File: src/rtl/refresh_pkg.sv
// Shared types and width helpers for the multi-bank refresh scheduler.
package refresh_pkg;

   typedef enum logic [1:0] {
      IDLE,
      REQ,
      BUSY
   } sched_state_t;

   // Bank index width; a single bank still gets a 1-bit index.
   function automatic int bank_w(input int num_banks);
      return (num_banks > 1) ? $clog2(num_banks) : 1;
   endfunction

   // Credit counter width; must hold MAX_POSTPONE+1.
   function automatic int pend_w(input int max_postpone);
      return $clog2(max_postpone + 2);
   endfunction

endpackage

File: src/rtl/refresh_bank_timer.sv
// Per-bank retention timer with a saturating refresh-credit counter.
// A credit is earned each time the timer wraps and consumed by 'dec'.
module refresh_bank_timer
   import refresh_pkg::*;
#(
   parameter int INTERVAL     = 5000,
   parameter int MAX_POSTPONE = 3,
   parameter int OFFSET       = 0,
   localparam int PEND_W      = pend_w(MAX_POSTPONE)
) (
   input  logic              clk,
   input  logic              rst,
   input  logic              dec,
   output logic [PEND_W-1:0] pending,
   output logic              urgent,
   output logic              overflow_err
);

   localparam int CNT_W    = $clog2(INTERVAL);
   localparam int PEND_MAX = MAX_POSTPONE + 1;

   logic [CNT_W-1:0] cnt;
   logic             wrap;

   assign wrap   = (cnt == CNT_W'(INTERVAL - 1));
   assign urgent = (pending == PEND_W'(PEND_MAX));

   // Free-running timer plus credit accounting; a wrap and a decrement
   // on the same edge cancel, so overflow only happens without a decrement.
   // NOTE: state registers use non-blocking assignments so every flop samples
   // pre-edge values regardless of statement order.
   always_ff @(posedge clk or posedge rst) begin
      if (rst) begin
         cnt          <= CNT_W'(OFFSET);
         pending      <= '0;
         overflow_err <= 1'b0;
      end else begin
         cnt <= wrap ? '0 : cnt + 1'b1;
         if (wrap && !dec) begin
            if (urgent) overflow_err <= 1'b1;
            else        pending      <= pending + 1'b1;
         end else if (dec && !wrap) begin
            pending <= pending - 1'b1;
         end
      end
   end

endmodule

File: src/rtl/refresh_scheduler.sv
// Multi-bank refresh scheduler: per-bank credit timers, round-robin
// selection from rr_ptr, and a req/ack/done handshake to the command path.
// Urgent banks (credit limit reached) bypass refresh_enable and bank_busy.
module refresh_scheduler
   import refresh_pkg::*;
#(
   parameter int NUM_BANKS    = 4,
   parameter int INTERVAL     = 5000,
   parameter int MAX_POSTPONE = 3,
   parameter int STAGGER      = 1,
   localparam int BANK_W      = bank_w(NUM_BANKS),
   localparam int PEND_W      = pend_w(MAX_POSTPONE)
) (
   input  logic                 clk,
   input  logic                 rst,
   input  logic                 refresh_enable,
   input  logic [NUM_BANKS-1:0] bank_busy,
   input  logic                 ref_ack,
   input  logic                 ref_done,
   output logic                 ref_req,
   output logic [BANK_W-1:0]    ref_bank,
   output logic                 ref_urgent,
   output logic                 sched_busy,
   output logic                 pending_any,
   output logic [NUM_BANKS-1:0] overflow_err
);

   sched_state_t         state;
   logic [BANK_W-1:0]    rr_ptr;
   logic [BANK_W-1:0]    rr_next;
   logic [PEND_W-1:0]    pending [NUM_BANKS];
   logic [NUM_BANKS-1:0] urgent;
   logic [NUM_BANKS-1:0] has_credit;
   logic [NUM_BANKS-1:0] dec;
   logic                 urg_found;
   logic                 norm_found;
   logic [BANK_W-1:0]    urg_sel;
   logic [BANK_W-1:0]    norm_sel;

   for (genvar b = 0; b < NUM_BANKS; b++) begin : g_bank
      localparam int OFFSET = (STAGGER != 0) ? b * (INTERVAL / NUM_BANKS) : 0;

      assign dec[b]        = (state == REQ) && ref_ack && (ref_bank == BANK_W'(b));
      assign has_credit[b] = (pending[b] != '0);

      refresh_bank_timer #(
         .INTERVAL     (INTERVAL),
         .MAX_POSTPONE (MAX_POSTPONE),
         .OFFSET       (OFFSET)
      ) u_timer (
         .clk          (clk),
         .rst          (rst),
         .dec          (dec[b]),
         .pending      (pending[b]),
         .urgent       (urgent[b]),
         .overflow_err (overflow_err[b])
      );
   end

   assign pending_any = |has_credit;
   assign rr_next     = (ref_bank == BANK_W'(NUM_BANKS - 1)) ? '0 : ref_bank + 1'b1;

   // First urgent / first eligible bank at or after rr_ptr; scanning from the
   // far end and overwriting leaves the closest match to rr_ptr.
   // NOTE: every always_comb output gets a default first, so no path can infer a latch.
   always_comb begin
      logic [BANK_W-1:0] idx;
      idx        = '0;
      urg_found  = 1'b0;
      norm_found = 1'b0;
      urg_sel    = '0;
      norm_sel   = '0;
      for (int i = NUM_BANKS - 1; i >= 0; i--) begin
         idx = BANK_W'((int'(rr_ptr) + i) % NUM_BANKS);
         if (urgent[idx]) begin
            urg_found = 1'b1;
            urg_sel   = idx;
         end
         if (has_credit[idx] && !bank_busy[idx]) begin
            norm_found = 1'b1;
            norm_sel   = idx;
         end
      end
   end

   // Handshake FSM with registered request outputs and round-robin pointer.
   always_ff @(posedge clk or posedge rst) begin
      if (rst) begin
         state      <= IDLE;
         rr_ptr     <= '0;
         ref_req    <= 1'b0;
         ref_bank   <= '0;
         ref_urgent <= 1'b0;
         sched_busy <= 1'b0;
      end else begin
         case (state)
            IDLE: begin
               if (urg_found) begin
                  state      <= REQ;
                  ref_req    <= 1'b1;
                  sched_busy <= 1'b1;
                  ref_bank   <= urg_sel;
                  ref_urgent <= 1'b1;
               end else if (refresh_enable && norm_found) begin
                  state      <= REQ;
                  ref_req    <= 1'b1;
                  sched_busy <= 1'b1;
                  ref_bank   <= norm_sel;
                  ref_urgent <= 1'b0;
               end
            end
            REQ: begin
               if (ref_ack) begin
                  state   <= BUSY;
                  ref_req <= 1'b0;
               end
            end
            BUSY: begin
               if (ref_done) begin
                  state      <= IDLE;
                  sched_busy <= 1'b0;
                  rr_ptr     <= rr_next;
               end
            end
            default: state <= IDLE;
         endcase
      end
   end

endmodule

File: config.mk
export PLATFORM = asap7
export DESIGN_NAME = refresh_scheduler
export DESIGN_NICKNAME = d
export VERILOG_FILES = /design/src/rtl/refresh_pkg.sv /design/src/rtl/refresh_bank_timer.sv /design/src/rtl/refresh_scheduler.sv
export SDC_FILE = /design/constraint.sdc
export NUM_CORES = 1
export LEC_CHECK = 0
export ABC_AREA = 1
export BUFFER_PORTS_ARGS = -buffer_cell BUFx4_ASAP7_75t_R
export CAP_MARGIN = 20
export CORE_MARGIN = 0.5
export CORE_UTILIZATION = 30
export CORNER = WC
export DETAILED_ROUTE_END_ITERATION = 12
export HOLD_SLACK_MARGIN = 10.0
export SLEW_MARGIN = 20
export SYNTH_ARGS = -nofsm -noshare
export SYNTH_HDL_FRONTEND = slang
export SYNTH_SLANG_ARGS = --single-unit
File: constraint.sdc
# times in ps, capacitances in fF
create_clock -name clk -period 550 [get_ports clk]
set_input_delay 27.5 -clock clk [delete_from_list [all_inputs] [get_ports clk]]
set_output_delay 27.5 -clock clk [all_outputs]
set_load 2 [all_outputs]
==> results of run 1 <==
==> synthesized netlist by cell type (4+ instances only) <==
master       number  area, um^2
INVx2             7       0.408
BUFx2             8       0.583
OAI21x1          41        4.78
OR4x1             4       0.408
OR3x1            11       0.962
AND4x1            4       0.408
NAND3x1          15        2.41
NAND2x1          60        5.25
AO21x1           16        1.40
AOI21x1          25        2.92
DFFASRHQNx1      77        29.2
AND2x2           14        1.22
NAND2x2           8        1.17
NOR2x1           58        5.07
XOR2x2           33        5.29
AND3x1           15        1.31
INVx1            81        3.54
NOR3x1            6       0.962
XNOR2x2           5       0.802
==> sequential cells by signal, summed over array words and instances (netlist names) <==
register                     count
ref_req                          1
state                            2
g_bank.u_timer.pending          12
ref_bank                         2
rr_ptr                           2
sched_busy                       1
ref_urgent                       1
g_bank.u_timer.cnt              52
g_bank.u_timer.overflow_err      4
==> metal layers <==
metal | vias up | track usage (%)
M1 | 1720 | -
M2 | 2363 | 12.7
M3 | 119 | 10.2
M4 | 22 | 0.975
M5 | 0 | 2.23
M6 | 0 | 0
M7 | - | 0
==> report_power, final <==
| part | total, W | switching (W) | internal, W |
|---|---|---|---|
| sequential | 0.000152 | 0.0000312 | 0.000120 |
| clock | 0.0000906 | 0.0000437 | 0.0000469 |
| combinational | 0.000244 | 0.000143 | 0.000100 |
| total | 0.000486 | 0.000218 | 0.000268 |
==> worst max-delay path, stage by stage, from the launching register on <==
cell and delay, ps:
DFFASRHQNx1 131, NAND2x2 50, NOR2x1 41, OAI21x1 49
NAND2x2 31, NOR2x2 27, INVx3 17, OAI21x1 70
AOI21x1 36, AOI21x1 23
==> cell families after synthesis <==
| kind of cell | count (synthesis) | share of synthesized area [%] |
|---|---|---|
| other | 1 | 0.0615 |
| XOR/XNOR | 38 | 8.57 |
| AO/OA/AOI/OAI | 89 | 14.1 |
| AND/OR/NAND/NOR | 203 | 28.3 |
| buffers and inverters | 102 | 7.88 |
| flip-flops | 77 | 41.1 |
==> metrics by stage <==
step / utilization, % / cell area (um^2) / setup slack, ps / cells / power (W)
floorplan: - / 74.4 / 7.80 / 586 / 0.000379
global placement: 33.8 / 78.4 / 57.6 / 707 / 0.000394
detailed placement: 33.8 / 78.4 / 48.5 / 707 / 0.000396
CTS: 34.8 / 80.7 / 42.3 / 729 / 0.000489
global route: 34.8 / 80.8 / 23.1 / 730 / 0.000509
finish: 34.8 / 80.8 / 41.4 / 730 / 0.000486
==> final cells by class <==
class | count | area, um^2 | area share [%]
clock inverters | 2 | 0.146 | 0.180
multi-input cells | 330 | 36.2 | 44.9
tie cells | 77 | 3.37 | 4.17
repair buffers | 28 | 2.65 | 3.28
clock buffers | 14 | 1.75 | 2.17
inverters | 90 | 4.17 | 5.16
well taps | 112 | 3.27 | 4.04
flip-flops and latches | 77 | 29.2 | 36.1
==> worst max-delay path by stage <==
stage | to | cells after the start
floorplan | g_bank[1].u_timer.cnt[10] | 1
global placement | ref_bank[0] | 9
detailed placement | ref_bank[0] | 9
CTS | ref_bank[0] | 9
global route | ref_bank[0] | 9
finish | ref_bank[0] | 9
==> results.md, run 1 <==
- Clk slew on worst S/H paths: 35 ps
- Count of antenna-violating nets left after detailed routing: 0
- Gp weighted congestion: 0.533
- Max FO, Critical Path: 8
- Post_cts resized: 0
- Flops & latches, synth: 77
- CTS tree: done
- Post-CTS setup buffer count: 0
- Vias in the first global route: 4183
- Remaining DRCs: 0
- Total gr overflow: 0
- DR WL M3: 518 um
- Router iterations before antenna repair: 2
- First-pass GRT wire length: 1.86 mm
- Worst reg2reg path endpoint: ref_bank[0]
- Peak Freq: 1.97 GHz
- IO Port Bufs: 18
- TNS Setup: 0 ps
- Post-synth cell types: 34
- Syn Std Cell Area: 71.1 um^2
- Maximum VDD drop: 0.00211 V
- Commonest non-fill, non-tap cell in the layout: INVx1
- HP Start: ref_ack
- Minimum clock period: 509 ps
- FFs w/ async S/R, synth: 100%
- Power per Cell Area: 6020 mW/mm^2
- Clock buffer depth: 2
- Final clock skew: 6.65 ps
- Post-Syn Area per Cell: 0.139 um^2
- Yosys warns: 1
- Sequential element share of the synthesized area: 41.1%
- # rows: 56
- Setup crit start kind: register
- LEAKAGE: 787 nW
- Hold Path Sink: ref_req
- Initial Utilization: 30.7%
- RSZ-0062 raised after global routing: no
- Area grow syn2layout: 13.7%
- Die height: 16.4 um
- Root Buffer: BUFx4
- Total track usage: 5.30%
- IO Count: 19
- Max_cap viols: 0
- Arr. time, crit path: 571 ps
- Syn Inst Count: 510
- Max H-tree Level: 3
- Detailed Place HPWL: 815 um
- DR top layer: M5
- M2 WL: 470 um
- Slew Limit Fails: 0
- Via density: 5.79
- Die area: 269 um^2
- Clock Latency Late Sink: 94 ps
- Outcome: complete, no violations
- Diode count: 0
- Final net count: 622
- Hold Crit Class: primary input to register
- Synth Flop Type: DFFASRHQNx1
- Commonest cells after routing, fill and taps aside: INVx1 (80), DFFASRHQNx1 (77), TIEHIx1 (77)
- CP Class: register to register
- Sink Count: 77
- Crit path required time: 613 ps
- Hold_buf cts: 6
- Share of cells above drive strength 1: 20.2%
- Slew @ Worst Pin: 206 ps
- Via count: 4224
- DR WL/cell: 1.46 um
- Final worst-path cycle share: 92.5%
- Setup violations, final: 0
- Critical Path Sink Type: register
- Worst r2r src: g_bank[0].u_timer.pending[0]
- Final Hold Vio Count: 0
- Die X: 16.4 um
- Reg2Reg Setup Slack: 41 ps
- Final hold slack: 14.6 ps
- Worst Reg-to-Reg Cells: 9
- Core area: 232 um^2
- Critical path origin: g_bank[0].u_timer.pending[0]
- Slew headroom: 35.6%
- Cts bufs inserted: 9
- Fillers: 1079
- WHS Path Cells: 5
- Initial DRC Count: 64
- M4 WL: 45 um
- Largest net degree at the start of global routing: 40
- Final WL: 1.07 mm
Note: power is estimated with default switching activity, not from simulation.
==> run 2: changes to the inputs <==
Settings changed: ABC_AREA 1 to default.
==> run 2 against run 1 <==
Setup slack gained 25 ps. Count of clock-buffer cells in the layout shrank 3. Area after synthesis shrank 15%. Critical path depth shrank 4. Routed wire length shrank 7.6%. Worst hold slack gained 7.0 ps. Sequential share of layout area grew 5.2 points. Largest cell class is now sequential cells.
==> results.md, run 2 <==
- Clk slew on worst S/H paths: 36 ps
- Clock Latency Late Sink: 93 ps
- Setup crit start kind: register
- Comb power frac: 37.1%
- Power per Cell Area: 5030 mW/mm^2
- Fillers: 926
- Critical Path Sink Type: register
- Total gr overflow: 0
- Critical path origin: g_bank[3].u_timer.cnt[0]
- Area grow syn2layout: 16.7%
- RSZ-0062 raised after global routing: no
- Sequential element share of the synthesized area: 48.2%
- Clock share of power: 22.2%
- Router iterations before antenna repair: 4
- Synth top cells by count: DFFASRHQNx1 (77), INVx1 (37), NAND2x1 (28)
- FFs w/ async S/R, synth: 100%
- Largest Register: g_bank.u_timer.cnt
- CTS tree: done
- Die area: 231 um^2
- Syn Std Cell Area: 60.6 um^2
- Commonest cells after routing, fill and taps aside: DFFASRHQNx1 (77), TIEHIx1 (77), INVx1 (36)
- Share of cells above drive strength 1: 29.6%
- HP Start: ref_ack
- Simple-gate share of the synthesized area: 23.6%
- LEAKAGE: 699 nW
- TNS Setup: 0 ps
- Synth Flop Type: DFFASRHQNx1
- Minimum clock period: 484 ps
- First-pass GRT wire length: 1.66 mm
- Final core occ: 35.6%
- Root Buffer: BUFx4
- Slew Limit Fails: 0
- Peak Freq: 2.07 GHz
- Xor/xnor cell area share of the yosys netlist: 9.01%
- Clock buffer depth: 2
- Post-CTS setup buffer count: 0
- Post-synth cell types: 33
- Hold_buf cts: 5
- Tot Pwr: 0.000356 W
- Final worst-path cycle share: 88.0%
- Remaining DRCs: 0
- Post_cts resized: 0
- # rows: 52
- Max_cap viols: 0
- Max FO, Critical Path: 5
- Final net count: 502
- Outcome: complete, no violations
- Core area: 199 um^2
- Post-synthesis compound-gate area fraction: 14.7%
- Via count: 3780
- Adder-cell share of the synthesized area: 0%
- Final WL: 984 um
- IO Count: 19
- Sw frac: 36.7%
- Diode count: 0
- Via density: 6.30
- Internal Power: 0.000224 W
- Syn Inst Count: 388
- Count of antenna-violating nets left after detailed routing: 0
- Vias in the first global route: 3594
- IO Port Bufs: 18
- DR WL/cell: 1.64 um
- Detailed Place HPWL: 739 um
- Initial DRC Count: 96
- Final clock skew: 6.30 ps
- Cts bufs inserted: 9
- Post-Syn Area per Cell: 0.156 um^2
- Post-synth top area share: 48.2%
- Total track usage: 5.55%
- Worst r2r src: g_bank[3].u_timer.cnt[0]
- Die X: 15.2 um
- Hold Crit Class: primary input to register
- Arr. time, crit path: 547 ps
- Max FFs per register: 52
- Setup violations, final: 0
- Sink Count: 77
- Area leader, netlist: DFFASRHQNx1
- Max H-tree Level: 3
- CP Class: register to register
- P_sw: 0.000131 W
- Slew @ Worst Pin: 102 ps
- Crit path required time: 613 ps
- Gp weighted congestion: 0.548
- Final Hold Vio Count: 0
- Yosys warns: 1
- Sequential power share: 40.6%
- Largest net degree at the start of global routing: 47
- Initial Utilization: 30.5%
- Die height: 15.2 um
- Biggest regs: g_bank.u_timer.cnt x52, g_bank.u_timer.pending x12, g_bank.u_timer.overflow_err x4
- Synth top area cells: DFFASRHQNx1 (48%), XNOR2x2 (4.8%), XOR2x2 (4.2%), NAND2x1 (4.0%), OR3x1 (3.6%)
- Largest family of logic cells by synthesized area: simple AND/OR/NAND/NOR gates
- Slew headroom: 68.2%
- Maximum VDD drop: 0.00151 V
- Cell with the most instances after synthesis: DFFASRHQNx1
- Flops & latches, synth: 77
[run 2: worst paths after layout]
path	to	slack, ps	cells past startpoint
max	g_bank[3].u_timer.cnt[12]	66	5
min	ref_req	22	4
max reg2reg	g_bank[3].u_timer.cnt[12]	66	5
min reg2reg	ref_req	86	1
max in group asynchronous	g_bank[2].u_timer.pending[2]	323	8
min in group asynchronous	g_bank[3].u_timer.cnt[3]	33	5
[run 2: critical path, cell delays in order (launching register included)]
cell         delay, ps
DFFASRHQNx1        124
OR5x2               99
OR5x2              100
OR3x1               63
OR3x1               54
OAI21x1             14
[run 2: final cells by class]
cell class,count,area (um^2),share of cell area (%)
clock buffers,11,1.30,1.84
clock inverters,3,0.248,0.351
inverters,37,1.65,2.33
multi-input cells,259,28.7,40.6
flip-flops and latches,77,29.2,41.3
well taps,104,3.03,4.29
tie cells,77,3.37,4.77
repair buffers,32,3.21,4.54
[run 2: routing by layer]
metal	vias to the layer above	GRT usage [%]	wire [um]
M7	-	0	0
M6	0	0	0
M5	0	1.27	13
M4	10	2.08	68
M3	138	10.8	482
M2	2172	13.1	420
M1	1460	-	-
[run 2: logic make-up (layout without fill, tap and decap cells)]
group,Yosys count,in the layout
AND/OR/NAND/NOR,151,151
flip-flops,77,77
AO/OA/AOI/OAI,74,74
buffers and inverters,51,83
XOR/XNOR,34,34
other,1,77
[run 2: metrics by stage]
stage / instance area (um^2) / worst slack [ps] / hold slack (ps) / std cells
floorplan: 63.9 / 7.80 / 47.1 / 464
global placement: 68.1 / 75.1 / 81.5 / 577
detailed placement: 68.1 / 73.1 / 82.5 / 577
CTS: 70.0 / 69.0 / 17.7 / 596
global route: 70.7 / 55.5 / 18.4 / 600
finish: 70.7 / 66.0 / 21.6 / 600
[run 2: power groups by stage]
stage	logic (W)	clock network (W)	registers [W]
after detailed placement	0.000129	0	0.000147
after floorplan	0.000119	0	0.000138
after CTS	0.000131	0.0000812	0.000145
after global placement	0.000128	0	0.000147
after global routing	0.000139	0.0000855	0.000147
final	0.000132	0.0000791	0.000145
==> run 3: changes to the inputs <==
Settings changed: PLACE_DENSITY from default to 0.45.
==> run 3 against run 2 <==
Final cell count fell by 0.83%. Sequential share of layout area rose by 0.29 points. Clock power rose by 13%. Critical path depth did not move. Count of clock-buffer cells in the layout rose by 1. Core utilization fell by 0.25 points. Critical endpoint unchanged. Combinational power fell by 3%.
==> results.md, run 3 (synthesized netlist as in run 2, its figures left out) <==
- Slew Limit Fails: 0
- Max FFs per register: 52
- Clock buffer depth: 2
- Detailed Place HPWL: 743 um
- Hold Crit Class: primary input to asynchronous set/reset pin
- Final Hold Vio Count: 0
- Worst r2r src: g_bank[3].u_timer.cnt[1]
- Vias in the first global route: 3373
- Peak Freq: 2.08 GHz
- Final core occ: 35.3%
- First-pass GRT wire length: 1.63 mm
- Commonest cells after routing, fill and taps aside: DFFASRHQNx1 (77), TIEHIx1 (77), INVx1 (36)
- Total track usage: 5.63%
- Initial Utilization: 30.5%
- Total gr overflow: 0
- Diode count: 0
- Tot Pwr: 0.000363 W
- Initial DRC Count: 133
- Biggest regs: g_bank.u_timer.cnt x52, g_bank.u_timer.pending x12, g_bank.u_timer.overflow_err x4
- Max FO, Critical Path: 4
- Critical Path Sink Type: register
- LEAKAGE: 691 nW
- Clock Latency Late Sink: 93 ps
- Cts bufs inserted: 9
- Post-Place Cells: 574
- Post-route insts no fill: 595
- IO Port Bufs: 18
- RSZ-0062 raised after global routing: no
- Slew @ Worst Pin: 210 ps
- Arr. time, crit path: 544 ps
- Area grow syn2layout: 15.9%
- Via count: 3677
- Fillers: 974
- Final WL: 1.01 mm
- Post_cts resized: 0
- Slew headroom: 34.3%
- Root Buffer: BUFx4
- Final worst-path cycle share: 87.2%
- Die X: 15.2 um
- Final hold slack: 12.2 ps
- Crit path required time: 614 ps
- Setup violations, final: 0
- CP Class: register to register
- Maximum VDD drop: 0.00126 V
- Largest net degree at the start of global routing: 41
- DR WL/cell: 1.69 um
- # rows: 52
- IO Count: 19
- Sink Count: 77
- Die area: 231 um^2
- Remaining DRCs: 0
- Final clock skew: 6.89 ps
- Power per Cell Area: 5180 mW/mm^2
- Outcome: complete, no violations
- Hold_buf cts: 5
- CTS tree: done
- Post-CTS setup buffer count: 0
- Share of cells above drive strength 1: 28.9%
- Clk slew on worst S/H paths: 39 ps
- Minimum clock period: 480 ps
- Router iterations before antenna repair: 3
- Max_cap viols: 0
- Final net count: 495
- Gp weighted congestion: 0.553
- Die height: 15.2 um
- Core area: 199 um^2
- TNS Setup: 0 ps
- Largest Register: g_bank.u_timer.cnt
- Count of antenna-violating nets left after detailed routing: 0
- Critical path origin: g_bank[3].u_timer.cnt[1]
- Max H-tree Level: 3
- Setup crit start kind: register
- Via density: 6.18
-- run 3: layout make-up --
| cell class | instances | area [um^2] | area share (%) |
|---|---|---|---|
| clock buffers | 12 | 1.50 | 2.14 |
| clock inverters | 4 | 0.335 | 0.478 |
| inverters | 37 | 1.65 | 2.35 |
| multi-input cells | 259 | 28.7 | 40.9 |
| flip-flops and latches | 77 | 29.2 | 41.6 |
| well taps | 104 | 3.03 | 4.32 |
| tie cells | 77 | 3.37 | 4.80 |
| repair buffers | 25 | 2.42 | 3.45 |
-- run 3: routing by layer --
metal	vias to the layer above	global-route usage (%)	wire length (um)	share of wire, %
M6	0	0	0	0
M3	76	10.1	474	47
M5	0	1.82	22	2.2
M7	-	0	0	0
M1	1448	-	-	-
M4	19	1.75	44	4.4
M2	2134	14.1	464	46
-- run 3: power by group --
group | internal [W] | switching [W]
logic | 0.0000668 | 0.0000605
clock network | 0.0000425 | 0.0000465
registers | 0.000120 | 0.0000260
total | 0.000230 | 0.000133
-- run 3: final timing paths --
path                       cells after the start                         to  slack [ps]
min                                            3   g_bank[1].u_timer.cnt[0]          12
min reg2reg                                    1                    ref_req          82
max                                            5  g_bank[3].u_timer.cnt[12]          70
max reg2reg                                    5  g_bank[3].u_timer.cnt[12]          70
max in group asynchronous                      4  g_bank[3].u_timer.cnt[10]         350
min in group clk                               4                    ref_req          21
-- run 3: stage by stage --
stage	setup slack, ps	area [um^2]
finish	70.2	70.2
detailed placement	71.3	68.0
global placement	74.3	68.0
CTS	67.7	70.2
floorplan	7.80	63.9
global route	53.8	70.2
-- run 3: worst max-delay path: stages (launching register included) --
cell,delay [ps]
DFFASRHQNx1,116
OR5x2,99
OR5x2,101
OR3x1,63
OR3x1,54
OAI21x1,14
